$ cat config.mk
export PLATFORM = asap7
export DESIGN_NAME = rr_arb_mux_src
export DESIGN_NICKNAME = d
export VERILOG_FILES = /design/src/rtl/rr_arb_mux_src.sv
export SDC_FILE = /design/constraint.sdc
export NUM_CORES = 1
export LEC_CHECK = 0
export ABC_AREA = 1
export BUFFER_PORTS_ARGS = -buffer_cell BUFx2_ASAP7_75t_R
export CELL_PAD_IN_SITES_DETAIL_PLACEMENT = 0
export CELL_PAD_IN_SITES_GLOBAL_PLACEMENT = 1
export CORE_ASPECT_RATIO = 0.75
export CORE_UTILIZATION = 44
export CORNER = WC
export DETAILED_ROUTE_END_ITERATION = 10
export GPL_TIMING_DRIVEN = 0
export PLACE_DENSITY_LB_ADDON = 0.1
export SETUP_SLACK_MARGIN = 5.0
export SYNTH_ARGS = -nofsm -noshare
export SYNTH_HDL_FRONTEND = slang
export SYNTH_SLANG_ARGS = --single-unit
$ cat constraint.sdc
# times in ps, capacitances in fF
create_clock -name clk_i -period 784 [get_ports clk_i]
set_clock_uncertainty 10 [all_clocks]
set_input_delay 39.2 -clock clk_i [delete_from_list [all_inputs] [get_ports clk_i]]
set_output_delay 39.2 -clock clk_i [all_outputs]
set_load 0.5 [all_outputs]
$ cat src/rtl/rr_arb_mux_src.sv
// Round-robin arbiter feeding a registered select/data/valid source for mux_bus_prm.
// Optional saturating transfer counter port cnt_o is enabled by defining RR_ARB_MUX_SRC_STAT_EN.
module rr_arb_mux_src #(
   parameter int SEL_WIDTH = 2,
   parameter int DAT_WIDTH = 2
) (
   input  logic                                      clk_i,
   input  logic                                      rst_i,
   input  logic [(2**SEL_WIDTH)-1:0]                 req_i,
   input  logic [(2**SEL_WIDTH)-1:0][DAT_WIDTH-1:0]  dat_i,
   output logic [(2**SEL_WIDTH)-1:0]                 gnt_o,
   output logic [SEL_WIDTH-1:0]                      sel_o,
   output logic [DAT_WIDTH-1:0]                      dat_o,
   output logic                                      vld_o,
   input  logic                                      rdy_i
`ifdef RR_ARB_MUX_SRC_STAT_EN
   ,
   output logic [15:0]                               cnt_o
`endif
);

   localparam int N = 2**SEL_WIDTH;

   typedef enum logic {EMPTY, FULL} state_t;

   state_t               state;
   logic [SEL_WIDTH-1:0] ptr;
   logic [SEL_WIDTH-1:0] win_idx;
   logic [SEL_WIDTH-1:0] cand;
   logic                 win_found;
   logic                 load;
   logic                 grant;

   assign vld_o = (state == FULL);
   assign load  = (state == EMPTY) || rdy_i;
   assign grant = load && win_found && !rst_i;

   // Scan requesters starting at ptr; the modular add handles the wrap to index 0.
   always_comb begin
      win_found = 1'b0;
      win_idx   = '0;
      cand      = '0;
      for (int i = 0; i < N; i++) begin
         cand = ptr + SEL_WIDTH'(i);
         if (!win_found && req_i[cand]) begin
            win_found = 1'b1;
            win_idx   = cand;
         end
      end
   end

   always_comb begin
      gnt_o = '0;
      if (grant) gnt_o[win_idx] = 1'b1;
   end

   // Output register: refill on grant, empty when loading with no requester, hold under back-pressure.
   always_ff @(posedge clk_i) begin
      if (rst_i) begin
         state <= EMPTY;
         sel_o <= '0;
         dat_o <= '0;
         ptr   <= '0;
      end else if (load) begin
         if (win_found) begin
            state <= FULL;
            sel_o <= win_idx;
            dat_o <= dat_i[win_idx];
            ptr   <= win_idx + 1'b1;
         end else begin
            state <= EMPTY;
         end
      end
   end

`ifdef RR_ARB_MUX_SRC_STAT_EN
   // Counts downstream transfers and sticks at all-ones.
   always_ff @(posedge clk_i) begin
      if (rst_i) begin
         cnt_o <= '0;
      end else if (vld_o && rdy_i && (cnt_o != 16'hFFFF)) begin
         cnt_o <= cnt_o + 16'd1;
      end
   end
`endif

endmodule

# Yosys cells after proc, flatten, opt, wreduce, memory -nomap -nowiden
# Cells that the tools add are included.
totals:
  ff_bits: 7
  inputBits: 15
  elab_cells: 49
op_classes:
  reduce_logical: 12
  muxes: 22
  magnitude_cmp: 6
  bitwise: 1
  addsub: 4
ops:
  columns: ["cell", "count"]
  rows:
  - ["less-than comparator 2 x 3 -> 1 bit (second input constant)", 5]
  - ["2-to-1 mux 1 bit", 10]
  - ["2-to-1 mux 2 bit", 5]
  - ["binary-select mux 1 bit (select 2 bit)", 4]
  - ["logical AND 1 bit", 6]
  - ["adder 2 x 1 -> 2 bit (second input constant)", 2]
  - ["adder 2 bit (second input constant)", 2]
  - ["binary-select mux 2 bit (select 2 bit)", 1]
  - ["zero test 1 bit", 4]
  - ["2-to-1 mux 4 bit", 1]
  - ["demux 1 bit (select 2 bit)", 1]
  - [">= comparator 2 x 1 -> 1 bit (second input constant)", 1]
  - ["AND reduction 2 bit", 1]
  - ["logical OR 1 bit", 1]
  - ["inverter 1 bit", 1]

# Longest topological paths before layout
# Gate-level depths: netlist of run 1.
logic_depth:
  word_depth: 17
  ltp_mapped: 13

# Least setup slack after synthesis of run 1
# Ideal clock, no wire load.
synth_timing:
  path_type: "register to output"
  start: "reg ptr[0]"
  end: "out gnt_o[1]"
  path_slack_ps: 321.9
  stages_incl_launch_ff: 13
  arrival_time_ps: 412.9
  t_required_ps: 734.8
  path_buffers: 2
  path_cell_list: "DFFHQNx1 BUFx6f BUFx12f NAND2x1 NAND2x2 NOR2x2 NOR2x2 NAND3x2 INVx4 NOR2x2 NOR2x1 NAND3x1 INVx1"
synth_via:
  elab_chain_cells: 17
  word_cells_on_any_way: 33
synth_lines:
  columns: ["item", "line", "text"]
  rows:
  - ["start: declaration", "27", "logic [SEL_WIDTH-1:0] ptr;"]
  - ["start signal: assignment", "69", "ptr <= win_idx + 1'b1;"]
  - ["branches (longest 16 deep; another with less-than comparator 2 x 3 -> 1 bit)", null, null]
  - ["2-to-1 mux 4 bit (*)", "54", "if (grant) gnt_o[win_idx] = 1'b1;"]
  - ["end: declaration", "11", "output logic [(2**SEL_WIDTH)-1:0] gnt_o,"]
# Mark *: on every way between the ends. The select of a mux whose other input is x is not followed.

# Final worst setup path of run 1
# Ends and elaborated chain as after synthesis.

==> results of run 1 <==
==> final cells by class <==
cell class	instances	area, um2
Buffer	4	0.6415
Inverter	17	0.8456
Clock buffer	4	0.2916
Multi-Input combinational cell	89	9.973
Timing Repair Buffer	23	1.677
Fill cell	177	12.54
Sequential cell	7	2.041
Tap cell	34	0.9914
==> how the worst max path moves through the flow <==
stage,endpoint,slack [ps],depth (start not counted)
finish,gnt_o[1],206,13
global route,gnt_o[0],179,13
CTS,gnt_o[0],202,13
detailed placement,gnt_o[1],265,13
global placement,gnt_o[0],262,13
floorplan,gnt_o[1],322,12
==> routing by layer <==
layer	GRT usage (%)	routed length (um)
M2	13.35	105
M3	9.613	91
M4	1.185	13
M5	2.533	10
M6	0	0
M7	0	0
==> Yosys cell counts (2+ instances only) <==
library cell	number	area, um2
NAND3x1	5	0.8019
AND2x2	2	0.1750
INVx1	14	0.6124
AOI21x1	12	1.400
NOR2x2	6	0.8748
OA21x2	3	0.3062
INVx4	2	0.1750
NAND2x2	4	0.5832
DFFHQNx1	7	2.041
NOR2x1	19	1.662
AND3x1	2	0.1750
AO21x1	4	0.3499
OAI21x1	10	1.166
BUFx6f	2	0.2916
NAND2x1	16	1.400
==> state kept, by name (all words and copies together) (netlist names) <==
name   count
sel_o      2
dat_o      2
ptr        2
vld_o      1
==> worst max-delay path, cell delays in order, from the launching register on <==
cell      delay [ps]
DFFHQNx1          81
BUFx6f            40
BUFx12f           34
NOR2x2            21
NOR2x1            31
NOR2x2            26
NOR2x2            27
NAND3x2           42
INVx4             30
NOR2x2            23
NOR2x1            31
NAND3x1           36
INVx1             18
BUFx2             30
==> kinds of logic after synthesis <==
logic type	after synthesis	synth area share [%]
AND/OR/NAND/NOR	56	45.36
AO/OA/AOI/OAI	31	26.03
buffers and inverters	21	11.02
flip-flops	7	15.12
XOR/XNOR	2	2.484
==> report_power, final <==
part	leakage, nW	switching (mW)	internal (mW)
sequential	20.1	0.00124	0.0147
clock	3.77	0.00298	0.00399
combinational	151	0.0650	0.0408
total	175	0.0692	0.0596
==> impl_metrics.yaml, run 1 <==
sta:
  setup_viol: 0
  fin_crit_sh_pct: 73.76
  fmax_ghz: 1.729
  slew_headroom_pct: 71.18
  timing.hold.ws_ps: 1.593
  setup_tns_ps: 0
  worstMarginPinSlew_ps: 92.24
  rsz0062_at_grt: "no"
  setup_slack_ps: 205.7
  slew_viol_final: 0
  fin_crit_ps: 578.3
  hold_violations: 0
detailed_routing:
  drtPass1Iterations: 2
  drt-initial-drc-count: 2
  dr_total_vias: 984
  ant_nets: 0
  drc: 0
  vias_per_cell: 5.528
  routed_wl_um: 221
  routedWlPerCell_um: 1.242
cts:
  clockRootBuffer: "BUFx2"
  cts-buffers-inserted: 3
  post_cts_resized: 0
  htreeDepth: 1
  cts_setup_buffers: 0
  cts.sinks: 7
  cts_buffer_depth: 2
  cts_hold_buf: 0
  clk_pin_slew_ps: 23
  cts_tree: "done"
  clock_latency_ps: 53
worst_hold_path:
  hold_path_class: "primary input to register"
  hold_path.startpoint: "rst_i"
  whs_path_depth: 2
  min_delay_worst_endpoint: "ptr[0]$_SDFFE_PP0P_"
global_route:
  track_usage_pct: 5.433
  grt_overflow: 0
  grt_pass1_vias: 979
  grt_max_degree: 11
  grt_pass1_wl_um: 393
floorplanning:
  fp.coreArea_um2: 29.00
  die_h_um: 6.797
  start_util_pct: 46.56
  top_level_ports: 24
  row_count: 17
  die_w_um: 8.396
  fp.dieArea_um2: 57.07
power:
  p_leak_nw: 174.9
  design_power_total_uw: 129.0
  p_per_area_nw_per_um2: 7835
  ir_drop_uv: 1397
cells_and_area:
  diodes: 0
  nNetsFinal: 160
  stdcell_count: 178
  synthToLayoutAreaGrowth_pct: 21.92
  fin_area_um2: 16.46
  final_common_cell: "BUFx2"
  final_util_pct: 56.76
  drive_gt1_share_pct: 36.11
  final_cell_mix: "BUFx2, NOR2x1, NAND2x1, INVx1, AOI21x1"
worst_setup_path:
  cp-start-kind: "register"
  crit_fanout: 10
  r2r_cells: 12
  timing.rr.start: "ptr[0]$_SDFFE_PP0P_"
  rrSetupSlack_ps: 305
  crit_start: "ptr[0]$_SDFFE_PP0P_"
  crit_type: "register to primary output"
  cp.required_ps: 735
  end_kind: "primary output"
  crit_arrival_ps: 529
  r2r-end: "sel_o[0]$_SDFFE_PP0P_"
logic_synthesis:
  synthFlopType: "DFFHQNx1"
  synth_cell_type_count: 24
  avgSynthCellArea_um2: 0.1154
  seq_area_frac_synth_pct: 15.12
  syn_inst: 117
  yosys_warnings: 1
  ys_ff_latch: 7
  async_flop_share_pct: 0
  syn_nets: 132
  syn-cell-area_um2: 13.50
placement:
  pre_cts_ws_ps: 264.8
  place_congestion: 0.4874
  placed_cell_area_um2: 16.17
  dpl.hpwl_um: 198.2
  dp_cells: 174
  portBuffers: 23
job:
  drv_cap: 0
outcome:
  outcome: "completed"
No activity file was read; power rests on OpenSTA's default activity.
==> run 2, diff against run 1 <==
- CORE_UTILIZATION: 44 -> 41
- clock period: 784 -> 600 ps (I/O delays scaled with it)
==> run 2 against run 1 <==
Effect of this change:
- via count is 1.5% higher
- final cell count is 3.9% higher
- register-to-register slack worse by 190 ps
- die area is 5.4% higher
- critical endpoint is now gnt_o[0]
- largest power group unchanged
- highest routed layer unchanged
==> impl_metrics.yaml, run 2 (synthesis results as in run 1) <==
outcome:
  outcome: "completed"
cells_and_area:
  drive_gt1_share_pct: 38.26
  final_common_cell: "BUFx2"
  nNetsFinal: 165
  synthToLayoutAreaGrowth_pct: 25.16
  fin_area_um2: 16.90
  diodes: 0
  n_fill_cell: 183
  final_cell_mix: "BUFx2, NOR2x1, NAND2x1, INVx1, AOI21x1"
  reg_top3: "dat_o (2), ptr (2), sel_o (2)"
cts:
  cts_tree: "done"
  htreeDepth: 1
  cts_buffer_depth: 2
  clockRootBuffer: "BUFx2"
  clock_latency_ps: 55
  cts-buffers-inserted: 3
  clk_pin_slew_ps: 25
  cts.sinks: 7
worst_setup_path:
  max_stage_delay_ps: 81
  cp-start-kind: "register"
  crit_type: "register to primary output"
  end_kind: "primary output"
  crit_arrival_ps: 530
  cp_cell_sequence: "BUFx6f, BUFx12f, NOR2x2, NOR2x1, NOR2x2, AO21x1, INVx2, NAND2x1, NOR2x1, AND2x2, BUFx2"
  crit_fanout: 10
  crit_family: "simple AND/OR/NAND/NOR gates"
  path_buf_inv: 4
  cp_slowest_cell: "DFFHQNx1"
  cp.required_ps: 560
floorplanning:
  fp.coreArea_um2: 32.02
  die_w_um: 8.626
  fp.dieArea_um2: 60.12
  top_level_ports: 24
  start_util_pct: 42.17
  die_h_um: 6.970
  row_count: 18
global_route:
  grt_overflow: 0
  grt_pass1_vias: 984
  grt_max_degree: 11
  track_usage_pct: 5.102
  grt_pass1_wl_um: 404
sta:
  fin_crit_ps: 570.4
  slew_headroom_pct: 72.23
  setup_tns_ps: 0
  setup_viol: 0
  hold_violations: 0
  timing.hold.ws_ps: 12.34
  setup_slack_ps: 29.59
  worstMarginPinSlew_ps: 88.85
  fmax_ghz: 1.753
  slew_viol_final: 0
  rsz0062_at_grt: "no"
  fin_crit_sh_pct: 95.07
detailed_routing:
  wl_m3_um: 93
  m2_length_um: 111
  routed_wl_um: 233
  dr.max_layer_used: "M5"
  vias_per_cell: 5.400
  dr_total_vias: 999
  ant_nets: 0
  drtPass1Iterations: 2
  drt-initial-drc-count: 9
  m4_length_um: 14
  drc: 0
  routedWlPerCell_um: 1.259
power:
  design_power_total_uw: 171.6
  p_leak_nw: 181.0
  p_per_area_nw_per_um2: 10150
  ir_drop_uv: 1912
placement:
  dpl.hpwl_um: 205.3
  placed_cell_area_um2: 16.23
  portBuffers: 23
  pre_cts_ws_ps: 81.44
  place_congestion: 0.4646
worst_hold_path:
  hold_path_class: "primary input to register"
job:
  drv_cap: 0
-- run 2: changes by cell type in the layout (fill, tap and decap cells not counted), sizes merged --
| cell | change |
|---|---|
| BUF | +5 |
-- run 2: cell type report --
class / instances / area, um2 / share of cell area, %
tap: 36 / 1.050 / 6.212
timing repair buffer: 28 / 2.056 / 12.17
buffer: 4 / 0.6415 / 3.796
inverter: 17 / 0.8456 / 5.004
sequential: 7 / 2.041 / 12.08
clock buffer: 4 / 0.2916 / 1.726
multi-input combinational: 89 / 9.973 / 59.02
-- run 2: per-stage QoR --
| step | util [%] | instances |
|---|---|---|
| finish | 52.78 | 185 |
| global route | 52.78 | 185 |
| CTS | 51.82 | 181 |
| detailed placement | 50.68 | 176 |
| global placement | 50.68 | 176 |
| floorplan | - | 117 |
-- run 2: path summary, 6_finish.rpt --
kind                          from                    end  slack, ps  cells past startpoint
min reg2reg  dat_o[0]$_SDFFE_PP0P_  dat_o[0]$_SDFFE_PP0P_         88                      2
min                          rst_i    ptr[0]$_SDFFE_PP0P_         12                      3
max reg2reg    ptr[0]$_SDFFE_PP0P_  dat_o[1]$_SDFFE_PP0P_        118                     13
max            ptr[0]$_SDFFE_PP0P_               gnt_o[0]         30                     11
-- run 2: power by group --
| part | leakage [nW] | internal, mW | switching [mW] |
|---|---|---|---|
| Combinational | 157 | 0.0558 | 0.0855 |
| Clock | 3.77 | 0.00521 | 0.00404 |
| Sequential | 20.1 | 0.0193 | 0.00159 |
-- run 2: what timing repair did --
| action | 4_1_cts | 5_1_grt |
|---|---|---|
| hold endpoints to repair | 1 | 0 |
| hold buffers | 1 | 0 |
| endpoints found under the setup margin | 0 | 3 |
| gates resized for setup | 0 | 0 |
| setup buffers | 0 | 4 |
-- run 2: worst register-to-register path: stages (launching register included) --
cell      delay [ps]
DFFHQNx1          81
BUFx6f            39
INVx4             24
NAND2x1           25
AOI21x1           34
NOR2x1            33
BUFx3             35
INVx1             22
OAI21x1           19
NAND2x1           50
NAND3x1           26
AOI21x1           23
NOR2x1            21
AOI21x1           18
-- run 2: routing by layer --
| metal | track usage, % | vias up |
|---|---|---|
| M1 | - | 432 |
| M2 | 12.63 | 508 |
| M5 | 2.460 | 0 |
| M6 | 0 | 0 |
| M4 | 1.754 | 17 |
| M7 | 0 | - |
| M3 | 8.364 | 42 |
==> run 3, diff against run 2 <==
- ABC_AREA: 1 -> not set
- BUFFER_PORTS_ARGS: -buffer_cell BUFx2_ASAP7_75t_R -> not set
- CORE_ASPECT_RATIO: 0.75 -> not set
- CORE_UTILIZATION: 41 -> 43
- DONT_BUFFER_PORTS: not set -> 1
==> run 3 against run 2 <==
Effect of this change:
- sequential power is 33% lower
- count of clock-buffer cells in the layout stayed put
- final cell count is 42% lower
- routed wire length is 34% lower
- highest routed layer unchanged
- die area is 34% lower
- critical path depth is 6 lower
- synthesized cell count is 39% lower
- largest cell class unchanged
- register-to-register slack better by 110 ps
==> impl_metrics.yaml, run 3 <==
floorplanning:
  fp.dieArea_um2: 39.92
  row_count: 15
  start_util_pct: 46.41
  fp.coreArea_um2: 17.28
  die_w_um: 6.318
  top_level_ports: 24
  die_h_um: 6.318
cells_and_area:
  final_common_cell: "INVx1"
  register_area_um2: 2.041
  final_cell_mix: "INVx1, AND3x1, BUFx2, AND2x2, DFFHQNx1"
  reg_top3: "dat_o (2), ptr (2), sel_o (2)"
  drive_gt1_share_pct: 35.90
  synthToLayoutAreaGrowth_pct: 17.27
  diodes: 0
  n_fill_cell: 104
  nNetsFinal: 94
  stdcell_count: 108
  multi_input_area_um2: 5.190
logic_synthesis:
  synthAdderAreaFrac_pct: 0
  synth_area_leaders: "DFFHQNx1, AND3x1, AND2x2"
  async_flop_share_pct: 0
  yosys_warnings: 1
  synth_common_cells: "INVx1, AND3x1, AND2x2, DFFHQNx1, NAND2x1"
  syn_nets: 86
  synth_cell_type_count: 22
  ys_ff_latch: 7
  synth_comb_area_leader: "compound AO/OA/AOI/OAI gates"
  synthFlopType: "DFFHQNx1"
  synth_compound_area_share_pct: 33.27
  synthXorXnorAreaFrac_pct: 2.182
  synthSimpleGateAreaFrac_pct: 29.27
  synth_top_area_share_pct: 25.45
  syn-cell-area_um2: 8.019
  syn_inst: 71
  yosysTopAreaCell: "DFFHQNx1"
  seq_area_frac_synth_pct: 25.45
  avgSynthCellArea_um2: 0.1129
  yosysMostFrequentCell: "INVx1"
global_route:
  track_usage_pct: 5.100
  grt_pass1_vias: 632
  grt_overflow: 0
  grt_pass1_wl_um: 262
  grt_max_degree: 11
worst_setup_path:
  end_kind: "primary output"
  rrSetupSlack_ps: 227
  cp-start-kind: "register"
  cp_cell_sequence: "BUFx6f, AND2x2, AO21x1, AO221x1, AND3x1"
  max_stage_delay_ps: 80
  cp.required_ps: 560
  cp_slowest_cell: "DFFHQNx1"
  crit_type: "register to primary output"
  crit_fanout: 8
  crit_arrival_ps: 343
detailed_routing:
  routed_wl_um: 154
  drc: 0
  dr_total_vias: 630
  routedWlPerCell_um: 1.426
  drtPass1Iterations: 3
  ant_nets: 0
  drt-initial-drc-count: 20
  vias_per_cell: 5.833
sta:
  fin_crit_sh_pct: 63.81
  rsz0062_at_grt: "no"
  hold_violations: 0
  fin_crit_ps: 382.8
  slew_viol_final: 0
  slew_headroom_pct: 54.17
  setup_tns_ps: 0
  setup_viol: 0
  fmax_ghz: 2.612
  worstMarginPinSlew_ps: 146.6
cts:
  clk_pin_slew_ps: 23
  cts-buffers-inserted: 3
  cts_hold_buf: 3
  cts.sinks: 7
  cts_buffer_depth: 2
  clockRootBuffer: "BUFx2"
  post_cts_resized: 0
  htreeDepth: 1
  cts_tree: "done"
  clock_latency_ps: 54
  cts_setup_buffers: 0
outcome:
  outcome: "completed"
placement:
  dpl.hpwl_um: 125.3
  place_congestion: 0.4652
  portBuffers: 0
  dp_cells: 101
power:
  p_leak_nw: 94.36
  ir_drop_uv: 1109
  p_per_area_nw_per_um2: 4011
worst_hold_path:
  hold_path_class: "primary input to register"
job:
  drv_cap: 0
## run 3: cell types whose count changed after synthesis, moves of 6 or more
| cell | previous run | this run |
|---|---|---|
| AOI21x1 | 12 | 2 |
| OAI21x1 | 10 | 2 |
| AND3x1 | 2 | 8 |
| NAND2x1 | 16 | 6 |
| NOR2x1 | 19 | 1 |
## run 3: cells by family after synthesis
logic type	count (synthesis)
AO/OA/AOI/OAI	23
XOR/XNOR	1
buffers and inverters	14
flip-flops	7
AND/OR/NAND/NOR	26
## run 3: worst max-delay path: cells and delay by family, from the launching register on
kind	cells	cell delay [ps]
buffers and inverters	1	38
AO/OA/AOI/OAI	2	97
AND/OR/NAND/NOR	2	72
flip-flops	1	80
## run 3: final timing paths
check / start / to / cells past startpoint
max: ptr[1]$_SDFFE_PP0P_ / gnt_o[2] / 5
min: rst_i / sel_o[0]$_SDFFE_PP0P_ / 3
max reg2reg: ptr[1]$_SDFFE_PP0P_ / sel_o[0]$_SDFFE_PP0P_ / 7
min reg2reg: ptr[0]$_SDFFE_PP0P_ / ptr[0]$_SDFFE_PP0P_ / 2
## run 3: per-layer routing
| layer | up-vias | part of all wire [%] | global-route usage, % | routed length, um |
|---|---|---|---|---|
| M2 | 320 | 40 | 11.12 | 61 |
| M4 | 12 | 12 | 2.577 | 18 |
| M1 | 258 | - | - | - |
| M6 | 0 | 0 | 0 | 0 |
| M3 | 40 | 38 | 8.366 | 59 |
| M7 | - | 0 | 0 | 0 |
| M5 | 0 | 9.1 | 3.372 | 14 |
## run 3: report_power, final
part | total [mW] | switching [mW] | internal, mW
Combinational | 0.0147 | 0.00679 | 0.00785
Sequential | 0.0139 | 0.000836 | 0.0131
Clock | 0.00906 | 0.00385 | 0.00521
## run 3: final cells by class
class | count | share of cell area (%)
multi-input combinational | 50 | 55.19
sequential | 7 | 21.71
tap | 30 | 9.302
inverter | 11 | 5.116
buffer | 3 | 3.256
clock buffer | 4 | 3.101
timing repair buffer | 3 | 2.326
## run 3: through the flow
step | setup slack [ps] | total power, mW | hold WS [ps] | utilization, % | cell area [um2]
after floorplan | 243.3 | 0.02738 | 11.32 | - | 8.019
after global placement | 230.9 | 0.02867 | 11.75 | 51.48 | 8.894
after detailed placement | 230.6 | 0.02871 | 11.86 | 51.48 | 8.894
after CTS | 214.4 | 0.03807 | 2.636 | 54.43 | 9.404
after global routing | 203.2 | 0.03948 | 3.535 | 54.43 | 9.404
final | 217.2 | 0.03772 | 4.290 | 54.43 | 9.404
